$ cat config.mk
export PLATFORM = asap7
export DESIGN_NAME = ao_delay_gate
export DESIGN_NICKNAME = d
export VERILOG_FILES = /design/src/rtl/ao_delay_pkg.sv /design/src/rtl/inertial_dly_stage.sv /design/src/rtl/ao_delay_gate.sv
export SDC_FILE = /design/constraint.sdc
export NUM_CORES = 1
export LEC_CHECK = 0
export BUFFER_PORTS_ARGS = -buffer_cell BUFx4_ASAP7_75t_R
export CELL_PAD_IN_SITES_DETAIL_PLACEMENT = 2
export CELL_PAD_IN_SITES_GLOBAL_PLACEMENT = 2
export CORE_MARGIN = 2
export CORE_UTILIZATION = 34
export CORNER = BC
export CTS_BUF_LIST = BUFx16f_ASAP7_75t_R
export DETAILED_ROUTE_END_ITERATION = 8
export PLACE_DENSITY = 0.84
export SLEW_MARGIN = 20
export SYNTH_ARGS = -nofsm -noshare
export SYNTH_HDL_FRONTEND = slang
export SYNTH_HIERARCHICAL = 1
export SYNTH_MINIMUM_KEEP_SIZE = 0
export SYNTH_SLANG_ARGS = --single-unit
$ cat constraint.sdc
# times in ps, capacitances in fF
create_clock -name clk -period 117 [get_ports clk]
set_input_delay 23.4 -clock clk [delete_from_list [all_inputs] [get_ports clk]]
set_output_delay 23.4 -clock clk [all_outputs]
set_load 5 [all_outputs]
$ cat src/rtl/ao_delay_pkg.sv
// ao_delay_pkg
//   Shared constants and helpers for the ao_delay_gate gate primitive.
//   - AO_AND_RISE_DLY / AO_AND_FALL_DLY : default AND-stage delays (cycles)
//   - AO_OR_DLY                         : default OR-stage delay (cycles)
//   - ao_cnt_width()                    : bits needed to count up to a delay
package ao_delay_pkg;

  localparam int AO_AND_RISE_DLY = 7;
  localparam int AO_AND_FALL_DLY = 5;
  localparam int AO_OR_DLY       = 12;

  // Width of a counter that must hold values 0..max_dly. Never below 1 bit.
  function automatic int ao_cnt_width(input int max_dly);
    int w;
    w = $clog2(max_dly + 1);
    return (w < 1) ? 1 : w;
  endfunction

endpackage

$ cat src/rtl/inertial_dly_stage.sv
// inertial_dly_stage
//   One inertial-delay stage: q follows d only after d has differed from q
//   for D consecutive rising edges (D = RISE_DLY when d = 1, FALL_DLY when
//   d = 0). Any shorter excursion is swallowed.
// Parameters:
//   RISE_DLY, FALL_DLY : delays in cycles, both must be >= 1
// Ports:
//   clk     in  rising-edge clock
//   rst_n   in  asynchronous active-low reset (q = 0, counter = 0)
//   d       in  stage input
//   q       out delayed stage output (registered)
//   pending out counter nonzero: a transition is in flight
import ao_delay_pkg::*;

module inertial_dly_stage #(
  parameter int RISE_DLY = AO_AND_RISE_DLY,
  parameter int FALL_DLY = AO_AND_FALL_DLY
) (
  input  logic clk,
  input  logic rst_n,
  input  logic d,
  output logic q,
  output logic pending
);

  localparam int CNT_W = ao_cnt_width((RISE_DLY > FALL_DLY) ? RISE_DLY : FALL_DLY);
  localparam logic [CNT_W-1:0] RISE_C = CNT_W'(RISE_DLY);
  localparam logic [CNT_W-1:0] FALL_C = CNT_W'(FALL_DLY);

  // A zero delay would let the counter never match; refuse to elaborate.
  if (RISE_DLY < 1 || FALL_DLY < 1) begin : g_bad_dly
    $error("inertial_dly_stage: delay parameters must be >= 1");
  end

  logic [CNT_W-1:0] cnt;
  logic [CNT_W-1:0] cnt_nxt;
  logic [CNT_W-1:0] cnt_inc;
  logic [CNT_W-1:0] dly;
  logic             q_nxt;

  // The edge that brings the count to D is the edge on which q updates,
  // so we compare the incremented value rather than the current one.
  always_comb begin
    cnt_inc = cnt + 1'b1;
    dly     = d ? RISE_C : FALL_C;
    q_nxt   = q;
    cnt_nxt = '0;
    if (d != q) begin
      if (cnt_inc == dly) begin
        q_nxt = d;
      end else begin
        cnt_nxt = cnt_inc;
      end
    end
  end

  always_ff @(posedge clk or negedge rst_n) begin
    if (!rst_n) begin
      cnt <= '0;
      q   <= 1'b0;
    end else begin
      cnt <= cnt_nxt;
      q   <= q_nxt;
    end
  end

  assign pending = (cnt != '0);

endmodule

$ cat src/rtl/ao_delay_gate.sv
// ao_delay_gate
//   Clocked model of w = (a & b) | c with inertial delays in whole cycles:
//   an AND stage (asymmetric rise/fall) cascaded into an OR stage
//   (symmetric). All outputs are registered; no input reaches w
//   combinationally.
// Parameters:
//   AND_RISE_DLY (7), AND_FALL_DLY (5), OR_DLY (12) : delays in cycles
// Ports:
//   clk   in  rising-edge clock
//   rst_n in  asynchronous active-low reset
//   a, b  in  AND operands
//   c     in  OR operand (direct path)
//   w     out delayed (a & b) | c
//   busy  out (only with AO_BUSY_EN defined) a transition is pending in
//             either stage
// Build option: define AO_BUSY_EN to add the busy output.
import ao_delay_pkg::*;

module ao_delay_gate #(
  parameter int AND_RISE_DLY = AO_AND_RISE_DLY,
  parameter int AND_FALL_DLY = AO_AND_FALL_DLY,
  parameter int OR_DLY       = AO_OR_DLY
) (
  input  logic clk,
  input  logic rst_n,
  input  logic a,
  input  logic b,
  input  logic c,
  output logic w
`ifdef AO_BUSY_EN
  ,
  output logic busy
`endif
);

  logic and_q;
  logic and_pend;
  logic or_pend;

  inertial_dly_stage #(
    .RISE_DLY (AND_RISE_DLY),
    .FALL_DLY (AND_FALL_DLY)
  ) u_and_stage (
    .clk     (clk),
    .rst_n   (rst_n),
    .d       (a & b),
    .q       (and_q),
    .pending (and_pend)
  );

  // and_q keeps tracking a & b even while c = 1 masks it at w.
  inertial_dly_stage #(
    .RISE_DLY (OR_DLY),
    .FALL_DLY (OR_DLY)
  ) u_or_stage (
    .clk     (clk),
    .rst_n   (rst_n),
    .d       (and_q | c),
    .q       (w),
    .pending (or_pend)
  );

`ifdef AO_BUSY_EN
  // Both counters are held at zero in reset, so busy is 0 there too.
  assign busy = and_pend | or_pend;
`else
  logic unused_pend;
  assign unused_pend = and_pend | or_pend;
`endif

endmodule

==> results of run 1 <==
cells in the final DEF, fill, tap and decap left out, drive strengths merged, types with 2 or more instances in the layout:
cell type   n
OA211       2
INV         9
AND2        5
DFFASRHQN   9
XOR2        2
AND3        3
NOR2        4
TIEHI       9
OA21        3
XNOR2       3
BUF        17
how the worst max path moves through the flow:
stage                                   to  slack [ps]
2_1_floorplan  u_or_stage/cnt[2]$_DFF_PN0_         -15
3_3_place_gp   u_or_stage/cnt[2]$_DFF_PN0_         -15
3_5_place_dp   u_or_stage/cnt[2]$_DFF_PN0_         -16
4_1_cts        u_or_stage/cnt[3]$_DFF_PN0_         -18
5_1_grt        u_or_stage/cnt[3]$_DFF_PN0_         -20
6_report       u_or_stage/cnt[3]$_DFF_PN0_         -17
sequential cells by signal, indices dropped and copies added, names as in the netlist:
name and flops:
u_or_stage/cnt 4, u_and_stage/cnt 3, u_and_stage/q 1, u_or_stage/q 1
cell type report:
cell class / count / area, um^2 / area share
multi-input combinational: 32 / 3.78 / 0.330
clock inverter: 1 / 0.0437 / 0.00382
clock buffer: 3 / 0.962 / 0.0841
timing repair buffer: 14 / 1.44 / 0.126
sequential: 9 / 3.41 / 0.298
tie: 9 / 0.394 / 0.0344
tap: 34 / 0.991 / 0.0866
inverter: 8 / 0.423 / 0.0369
per-stage QoR:
stage / setup TNS [ps] / cells / util
3_3_place_gp: -103 / 104 / 0.474
6_report: -123 / 110 / 0.531
3_5_place_dp: -115 / 104 / 0.474
5_1_grt: -145 / 110 / 0.531
4_1_cts: -124 / 110 / 0.530
2_1_floorplan: -77.7 / 59 / -
power groups by stage:
stage / clock network [mW] / registers, mW / logic [mW]
floorplan: 0 / 0.232 / 0.263
global placement: 0 / 0.227 / 0.352
detailed placement: 0 / 0.229 / 0.359
CTS: 0.298 / 0.228 / 0.367
global route: 0.303 / 0.232 / 0.378
finish: 0.297 / 0.228 / 0.366
what timing repair did:
action,in CTS,in global routing
pin swaps,2,0
resized for setup,2,1
hold buffers,1,0
endpoints found under the hold margin,9,0
setup buffers,1,0
setup endpoints to repair,10,10
routing by layer:
metal,routed length (um),share of wire,global-route usage,vias up
M7,0,0,0,-
M6,0,0,0,0
M5,10,0.059,0.0214,0
M4,3,0.018,0.00792,7
M3,99,0.58,0.0692,14
M2,56,0.33,0.0436,303
M1,-,-,-,209
==> impl_metrics.csv, run 1 <==
group,metric,value,unit
finish,n_antenna_cell,0,
worst_setup_path,reg2regPathDepth,5,
sta,fin_crit_sh,1.15,
die,io_pins,6,
power,switchingPower,0.261,mW
hold_path,min_path_type,"in -> async",
placement,place_congestion,0.512,
worst_setup_path,end_kind,"register",
grt,grt_pass1_vias,586,
die,fp.dieW,8.79,um
sta,hold_viol_final,0,
grt,grt.total_usage,0.0294,
clocking,cts_root_buffer,"BUFx16f",
worst_setup_path,cp_num_buf_inv,2,
synthesis,syn_area,7.79,um^2
die,num_rows,17,
worst_setup_path,critPathMaxFanout,5,
power,peakVddDrop,22500,uV
clocking,cts_made_buffers,3,
power,p_int,0.630,mW
drt,ant_nets,0,
worst_setup_path,startpoint_type,"register",
finish,nets,82,
drt,drtIter0Drc,6,
worst_setup_path,rr_endpoint,"u_or_stage/cnt[3]$_DFF_PN0_",
placement,dp_hpwl,131,um
placement,dpl_cell_area,10.2,um^2
die,die_area,77.2,um^2
job,maxCapViolCount,0,
drt,drc,0,
power,switching_share,0.293,
clocking,clkTransAtPathRegs,6,ps
drt,wl,170,um
worst_setup_path,crit_required,130,ps
clocking,htreeDepth,1,
finish,drive_above_1_share,0.500,
grt,grt_pass1_wl,275,um
power,cellPowerDensity,77800,mW/mm^2
run_status,violations,"setup timing",
worst_setup_path,worstSetupPathType,"reg -> reg",
synthesis,ys_warn_count,34,
worst_setup_path,slowest_delay,41,ps
die,dieHeight,8.79,um
die,start_util,0.361,
worst_setup_path,cpLargestDelayFamily,"flip-flops",
worst_setup_path,reg2reg_from,"u_and_stage/q$_DFFE_PN0P_",
power,power,0.891,mW
clocking,clk_latency,27,ps
sta,max_slew_margin,0.872,
power,power_frac_seq,0.256,
worst_setup_path,crit_start,"u_and_stage/q$_DFFE_PN0P_",
power,leakage,6.72,nW
worst_setup_path,worst-r2r-setup-slack,-17,ps
sta,tightest_slew,40.8,ps
synthesis,syn_area_per_cell,0.150,um^2
grt,overflow,0,
sta,fin_ws,-17.4,ps
finish,nFillCells,146,
placement,dp_slack,-16.3,ps
sta,fmax,7440,MHz
finish,syn_to_final_growth,47.0,%
power,clock_power_share,0.333,
clocking,clockBufferDepth,2,
clocking,clock-sinks,9,
sta,maxSlewViolCount,0,
drt,post_drt_via_cell_ratio,4.85,
worst_setup_path,cp.depth,5,
drt,wl_per_cell,1.55,um
worst_setup_path,path_cells,"BUFx6f, INVx4, OR2x6, XNOR2x2, OA21x2",
synthesis,netlist_instances,52,
sta,rsz0062_at_grt,"true",
drt,via_count,533,
finish,postLayoutCellArea,11.4,um^2
clocking,cts_tree,"built",
sta,hold_slack,9.95,ps
worst_setup_path,critPathArrivalTime,147,ps
placement,io_buffers,5,
worst_setup_path,crit_slowest_cell,"DFFASRHQNx1",
drt,first_pass_iters,2,
power,p_comb_frac,0.411,
sta,setup_viol,10,
grt,grt_max_degree,10,
sta,finClkSkew,0.829,ps
die,core-area,21.6,um^2
run_status,status,"finished, violations left",
sta,fin_crit,134,ps
No activity file was read; power rests on OpenSTA's default activity.
==> run 2: changes to the inputs <==
Settings changed: GPL_TIMING_DRIVEN from default to 0, MAX_ROUTING_LAYER from default to M5.
==> run 2 against run 1 <==
The flow still finishes with violations (setup timing); worst setup slack worse by 2.5 ps; die area unchanged; sequential share of layout area up 0.38 points; sequential power up 5%; sequential cell count unchanged; combinational power down 6.0%; non-clock buffer count down 2; core utilization down 0.68 points; routed wire length unchanged; critical path type unchanged.
==> impl_metrics.csv, run 2 (synthesis gave the netlist of run 1 again) <==
group,metric,value,unit
grt,overflow,0,
sta,fin_crit_sh,1.17,
sta,rsz0062_at_grt,"true",
run_status,status,"finished, violations left",
finish,instances_no_fill,108,
power,clock_power_share,0.338,
grt,grt_pass1_vias,547,
sta,fin_tns_setup,-136,ps
power,switchingPower,0.262,mW
run_status,violations,"setup timing",
drt,wl,170,um
drt,via_count,530,
sta,maxSlewViolCount,0,
clocking,clock-sinks,9,
finish,final_cell_mix,"9 x DFFASRHQNx1, 9 x TIEHIx1, 5 x AND2x2, 5 x INVx1",
drt,first_pass_iters,3,
power,power_frac_seq,0.272,
placement,dp_hpwl,129,um
power,p_comb_frac,0.390,
placement,place_congestion,0.544,
finish,postLayoutCellArea,11.3,um^2
sta,max_slew_margin,0.865,
die,fp.dieW,8.79,um
worst_setup_path,worstSetupPathType,"reg -> reg",
sta,fin_ws,-19.9,ps
sta,finClkSkew,0.768,ps
die,dieHeight,8.79,um
finish,nets,80,
finish,syn_to_final_growth,45.1,%
drt,ant_nets,0,
clocking,htreeDepth,1,
drt,post_drt_via_cell_ratio,4.91,
clocking,clockBufferDepth,2,
finish,drive_above_1_share,0.514,
sta,setup_viol,10,
placement,dpl_cell_area,9.64,um^2
grt,grt.total_usage,0.0388,
sta,tightest_slew,43.2,ps
clocking,clk_latency,27,ps
sta,fmax,7310,MHz
power,cellPowerDensity,78100,mW/mm^2
placement,dp.cells,98,
finish,largest-register,"u_or_stage/cnt",
clocking,cts_made_buffers,3,
die,core-area,21.6,um^2
clocking,cts_tree,"built",
worst_setup_path,critPathArrivalTime,150,ps
worst_setup_path,path_cells,"BUFx6f, INVx4, OR2x6, XNOR2x2, OA21x2",
worst_setup_path,slowest_delay,41,ps
worst_setup_path,end_kind,"register",
finish,postLayoutCoreUtil,0.524,
clocking,clkTransAtPathRegs,6,ps
job,maxCapViolCount,0,
drt,drtIter0Drc,11,
clocking,cts_root_buffer,"BUFx16f",
die,num_rows,17,
sta,hold_viol_final,0,
worst_setup_path,reg2reg_from,"u_and_stage/q$_DFFE_PN0P_",
finish,largest_reg_flops,4,
power,switching_share,0.297,
worst_setup_path,cpLargestDelayFamily,"flip-flops",
grt,grt_pass1_wl,277,um
sta,fin_crit,137,ps
worst_setup_path,rr_endpoint,"u_or_stage/cnt[3]$_DFF_PN0_",
power,p_int,0.620,mW
power,leakage,6.54,nW
worst_setup_path,startpoint_type,"register",
die,die_area,77.2,um^2
worst_setup_path,crit_slowest_cell,"DFFASRHQNx1",
finish,top_regs,"u_or_stage/cnt x4, u_and_stage/cnt x3",
worst_setup_path,critPathMaxFanout,5,
grt,grt_max_degree,10,
drt,drc,0,
worst_setup_path,reg2regPathDepth,5,
drt,wl_per_cell,1.57,um
worst_setup_path,cp_num_buf_inv,2,
power,power,0.882,mW
hold_path,min_path_type,"in -> async",
die,start_util,0.361,
finish,n_antenna_cell,0,
power,peakVddDrop,22000,uV
worst_setup_path,worst-r2r-setup-slack,-20,ps
worst_setup_path,crit_required,130,ps
die,io_pins,6,
placement,io_buffers,5,
## run 2: area by class of cell
class,count,area [um^2]
clock inverter,1,0.0437
tie,9,0.394
timing repair buffer,11,1.12
sequential,9,3.41
fill,146,10.3
buffer,1,0.146
multi-input combinational,32,3.79
clock buffer,3,0.962
inverter,8,0.437
tap,34,0.991
## run 2: worst max-delay path by stage
stage,slack [ps],end,startpoint,cells after the start
CTS,-20,u_or_stage/cnt[3]$_DFF_PN0_,u_and_stage/q$_DFFE_PN0P_,5
global placement,-21,u_or_stage/cnt[3]$_DFF_PN0_,u_and_stage/q$_DFFE_PN0P_,5
global route,-23,u_or_stage/cnt[3]$_DFF_PN0_,u_and_stage/q$_DFFE_PN0P_,5
finish,-20,u_or_stage/cnt[3]$_DFF_PN0_,u_and_stage/q$_DFFE_PN0P_,5
floorplan,-15,u_or_stage/cnt[2]$_DFF_PN0_,u_and_stage/q$_DFFE_PN0P_,5
detailed placement,-21,u_or_stage/cnt[2]$_DFF_PN0_,u_and_stage/q$_DFFE_PN0P_,5
## run 2: per-layer routing
| layer | wire, um | vias up | global-route usage |
|---|---|---|---|
| M1 | - | 205 | - |
| M2 | 68 | 301 | 0.0574 |
| M3 | 84 | 15 | 0.0569 |
| M4 | 4 | 9 | 0.00475 |
| M5 | 13 | 0 | 0.0273 |
| M6 | 0 | 0 | - |
| M7 | 0 | - | - |
## run 2: what timing repair did
action | 4_1_cts | 5_1_grt
pin swaps | 1 | 4
hold buffers | 1 | 0
gates resized for setup | 3 | 4
setup endpoints to repair | 9 | 10
hold endpoints to repair | 9 | 0
setup buffers | 4 | 1
## run 2: per-stage QoR
| step | hold slack, ps | setup slack, ps |
|---|---|---|
| detailed placement | 31.1 | -21.0 |
| CTS | 8.84 | -20.0 |
| floorplan | 6.50 | -15.5 |
| global placement | 30.2 | -20.5 |
| finish | 9.50 | -19.9 |
| global route | 10.6 | -23.3 |
## run 2: power groups by stage
stage / logic, mW / registers, mW / clock network [mW]
6_report: 0.344 / 0.240 / 0.298
5_1_grt: 0.356 / 0.246 / 0.303
4_1_cts: 0.331 / 0.241 / 0.301
3_5_place_dp: 0.294 / 0.243 / 0
3_3_place_gp: 0.286 / 0.240 / 0
2_1_floorplan: 0.263 / 0.232 / 0
## run 2: worst reg2reg max path, stage delays in order, from the launching register on
cell,delay [ps]
DFFASRHQNx1,41
BUFx6f,17
INVx4,6
OR2x6,18
XNOR2x2,24
OA21x2,17
==> run 3: changes to the inputs <==
==> constraint.sdc (replaced) <==
# times in ps, capacitances in fF
create_clock -name clk -period 117 [get_ports clk]
set_input_delay 11.7 -clock clk [delete_from_list [all_inputs] [get_ports clk]]
set_output_delay 11.7 -clock clk [all_outputs]
set_load 5 [all_outputs]
==> run 3 against run 2 <==
The run still ends with setup timing unresolved; worst setup slack gained 0.10 ps; sequential cell count is the same; core utilization grew 0.14 points; final cell count grew 0.93%; clock skew is essentially flat; global-route usage grew 0.20 points; worst hold slack gained 5.2 ps; routed wire length grew 4.7%; maximum frequency is essentially flat; combinational power is essentially flat; critical path type unchanged; critical endpoint unchanged; largest power group unchanged.
==> impl_metrics.csv, run 3 (synthesis gave the netlist of run 1 again) <==
group,metric,value,unit
run_status,status,"finished, violations left",
run_status,violations,"setup timing",
worst_setup_path,worstSetupPathType,"reg -> reg",
power,cellPowerDensity,77900,mW/mm^2
drt,drtIter0Drc,12,
clocking,clockBufferDepth,2,
die,die_area,77.2,um^2
placement,io_buffers,5,
grt,grt_pass1_wl,287,um
drt,drc,0,
finish,nets,81,
sta,hold_slack,14.7,ps
worst_setup_path,rr_endpoint,"u_or_stage/cnt[3]$_DFF_PN0_",
worst_setup_path,crit_end,"u_or_stage/cnt[3]$_DFF_PN0_",
drt,wl,178,um
clocking,cts_made_buffers,3,
placement,dp_hpwl,129,um
finish,largest-register,"u_or_stage/cnt",
sta,setup_viol,9,
worst_setup_path,end_kind,"register",
drt,ant_nets,0,
die,num_rows,17,
finish,final_cell_mix,"9 x DFFASRHQNx1, 9 x TIEHIx1, 6 x INVx1",
sta,fin_crit,137,ps
power,leakage,6.51,nW
worst_setup_path,reg2reg_from,"u_and_stage/q$_DFFE_PN0P_",
die,io_pins,6,
die,dieHeight,8.79,um
clocking,clk_latency,27,ps
die,fp.dieW,8.79,um
worst_setup_path,crit_start,"u_and_stage/q$_DFFE_PN0P_",
sta,finClkSkew,0.794,ps
worst_setup_path,critPathMaxFanout,5,
clocking,cts_tree,"built",
sta,max_slew_margin,0.865,
worst_setup_path,worst-r2r-setup-slack,-20,ps
finish,largest_reg_flops,4,
job,maxCapViolCount,0,
clocking,clock-sinks,9,
finish,syn_to_final_growth,45.5,%
sta,rsz0062_at_grt,"true",
drt,via_count,534,
clocking,clkTransAtPathRegs,6,ps
drt,post_drt_via_cell_ratio,4.90,
grt,grt.total_usage,0.0408,
die,start_util,0.361,
sta,hold_viol_final,0,
grt,overflow,0,
power,peakVddDrop,22000,uV
finish,n_antenna_cell,0,
placement,place_congestion,0.544,
worst_setup_path,critPathArrivalTime,150,ps
clocking,cts_root_buffer,"BUFx16f",
worst_setup_path,startpoint_type,"register",
die,core-area,21.6,um^2
worst_setup_path,crit_required,130,ps
grt,grt_max_degree,10,
sta,fmax,7310,MHz
clocking,htreeDepth,1,
hold_path,min_path_type,"in -> async",
drt,wl_per_cell,1.63,um
power,power,0.883,mW
finish,drive_above_1_share,0.507,
drt,first_pass_iters,3,
finish,top_regs,"u_or_stage/cnt x4, u_and_stage/cnt x3",
sta,fin_crit_sh,1.17,
sta,tightest_slew,43.3,ps
sta,fin_ws,-19.8,ps
worst_setup_path,reg2regPathDepth,5,
sta,maxSlewViolCount,0,
grt,grt_pass1_vias,553,
[run 3: cell count changes in the layout (fill, tap and decap cells not counted)]
cell,delta
BUFx2,+1
BUFx4f,+1
BUFx6f,-1
INVx1,+1
INVx2,-1
[run 3: where the power goes]
part / switching [mW] / internal, mW / total [mW]
Clock: 0.0639 / 0.235 / 0.299
Sequential: 0.0687 / 0.171 / 0.240
Combinational: 0.130 / 0.213 / 0.344
[run 3: layout make-up]
type	instances	area, um^2
fill	143	10.2
multi-input combinational	32	3.79
sequential	9	3.41
timing repair buffer	12	1.17
tap	34	0.991
clock buffer	3	0.962
inverter	8	0.423
tie	9	0.394
buffer	1	0.146
clock inverter	1	0.0437
[run 3: worst min path at each step]
stage / startpoint / end / depth (start not counted)
2_1_floorplan: rst_n / u_and_stage/cnt[0]$_DFF_PN0_ / 0
3_3_place_gp: rst_n / u_or_stage/cnt[0]$_DFF_PN0_ / 1
3_5_place_dp: rst_n / u_or_stage/cnt[0]$_DFF_PN0_ / 1
4_1_cts: rst_n / u_or_stage/cnt[0]$_DFF_PN0_ / 3
5_1_grt: rst_n / u_and_stage/cnt[1]$_DFF_PN0_ / 3
6_report: rst_n / u_and_stage/cnt[0]$_DFF_PN0_ / 3
[run 3: critical path: stages, from the launching register on]
cell	delay [ps]
DFFASRHQNx1	41
BUFx6f	17
INVx4	5
OR2x6	18
XNOR2x2	24
OA21x2	17
[run 3: timing repair]
| action | in CTS | in global routing |
|---|---|---|
| pin swaps | 1 | 4 |
| endpoints found under the hold margin | 9 | 0 |
| resized for setup | 2 | 3 |
| hold buffers | 2 | 0 |
| setup buffers | 4 | 1 |
| setup endpoints to repair | 9 | 10 |
[run 3: layer usage]
layer	up-vias	track usage	wire [um]
M5	0	0.0257	11
M3	17	0.0648	93
M7	-	-	0
M4	9	0.00528	4
M2	301	0.0570	68
M1	207	-	-
M6	0	-	0
[run 3: stage by stage]
stage	cells	util	setup TNS (ps)	setup WS [ps]	cell area, um^2
6_report	109	0.525	-130	-19.8	11.3
5_1_grt	109	0.525	-160	-23.3	11.3
4_1_cts	108	0.518	-132	-20.0	11.2
3_5_place_dp	98	0.447	-124	-21.0	9.64
3_3_place_gp	98	0.447	-113	-20.5	9.64
2_1_floorplan	59	-	-77.7	-15.5	8.14
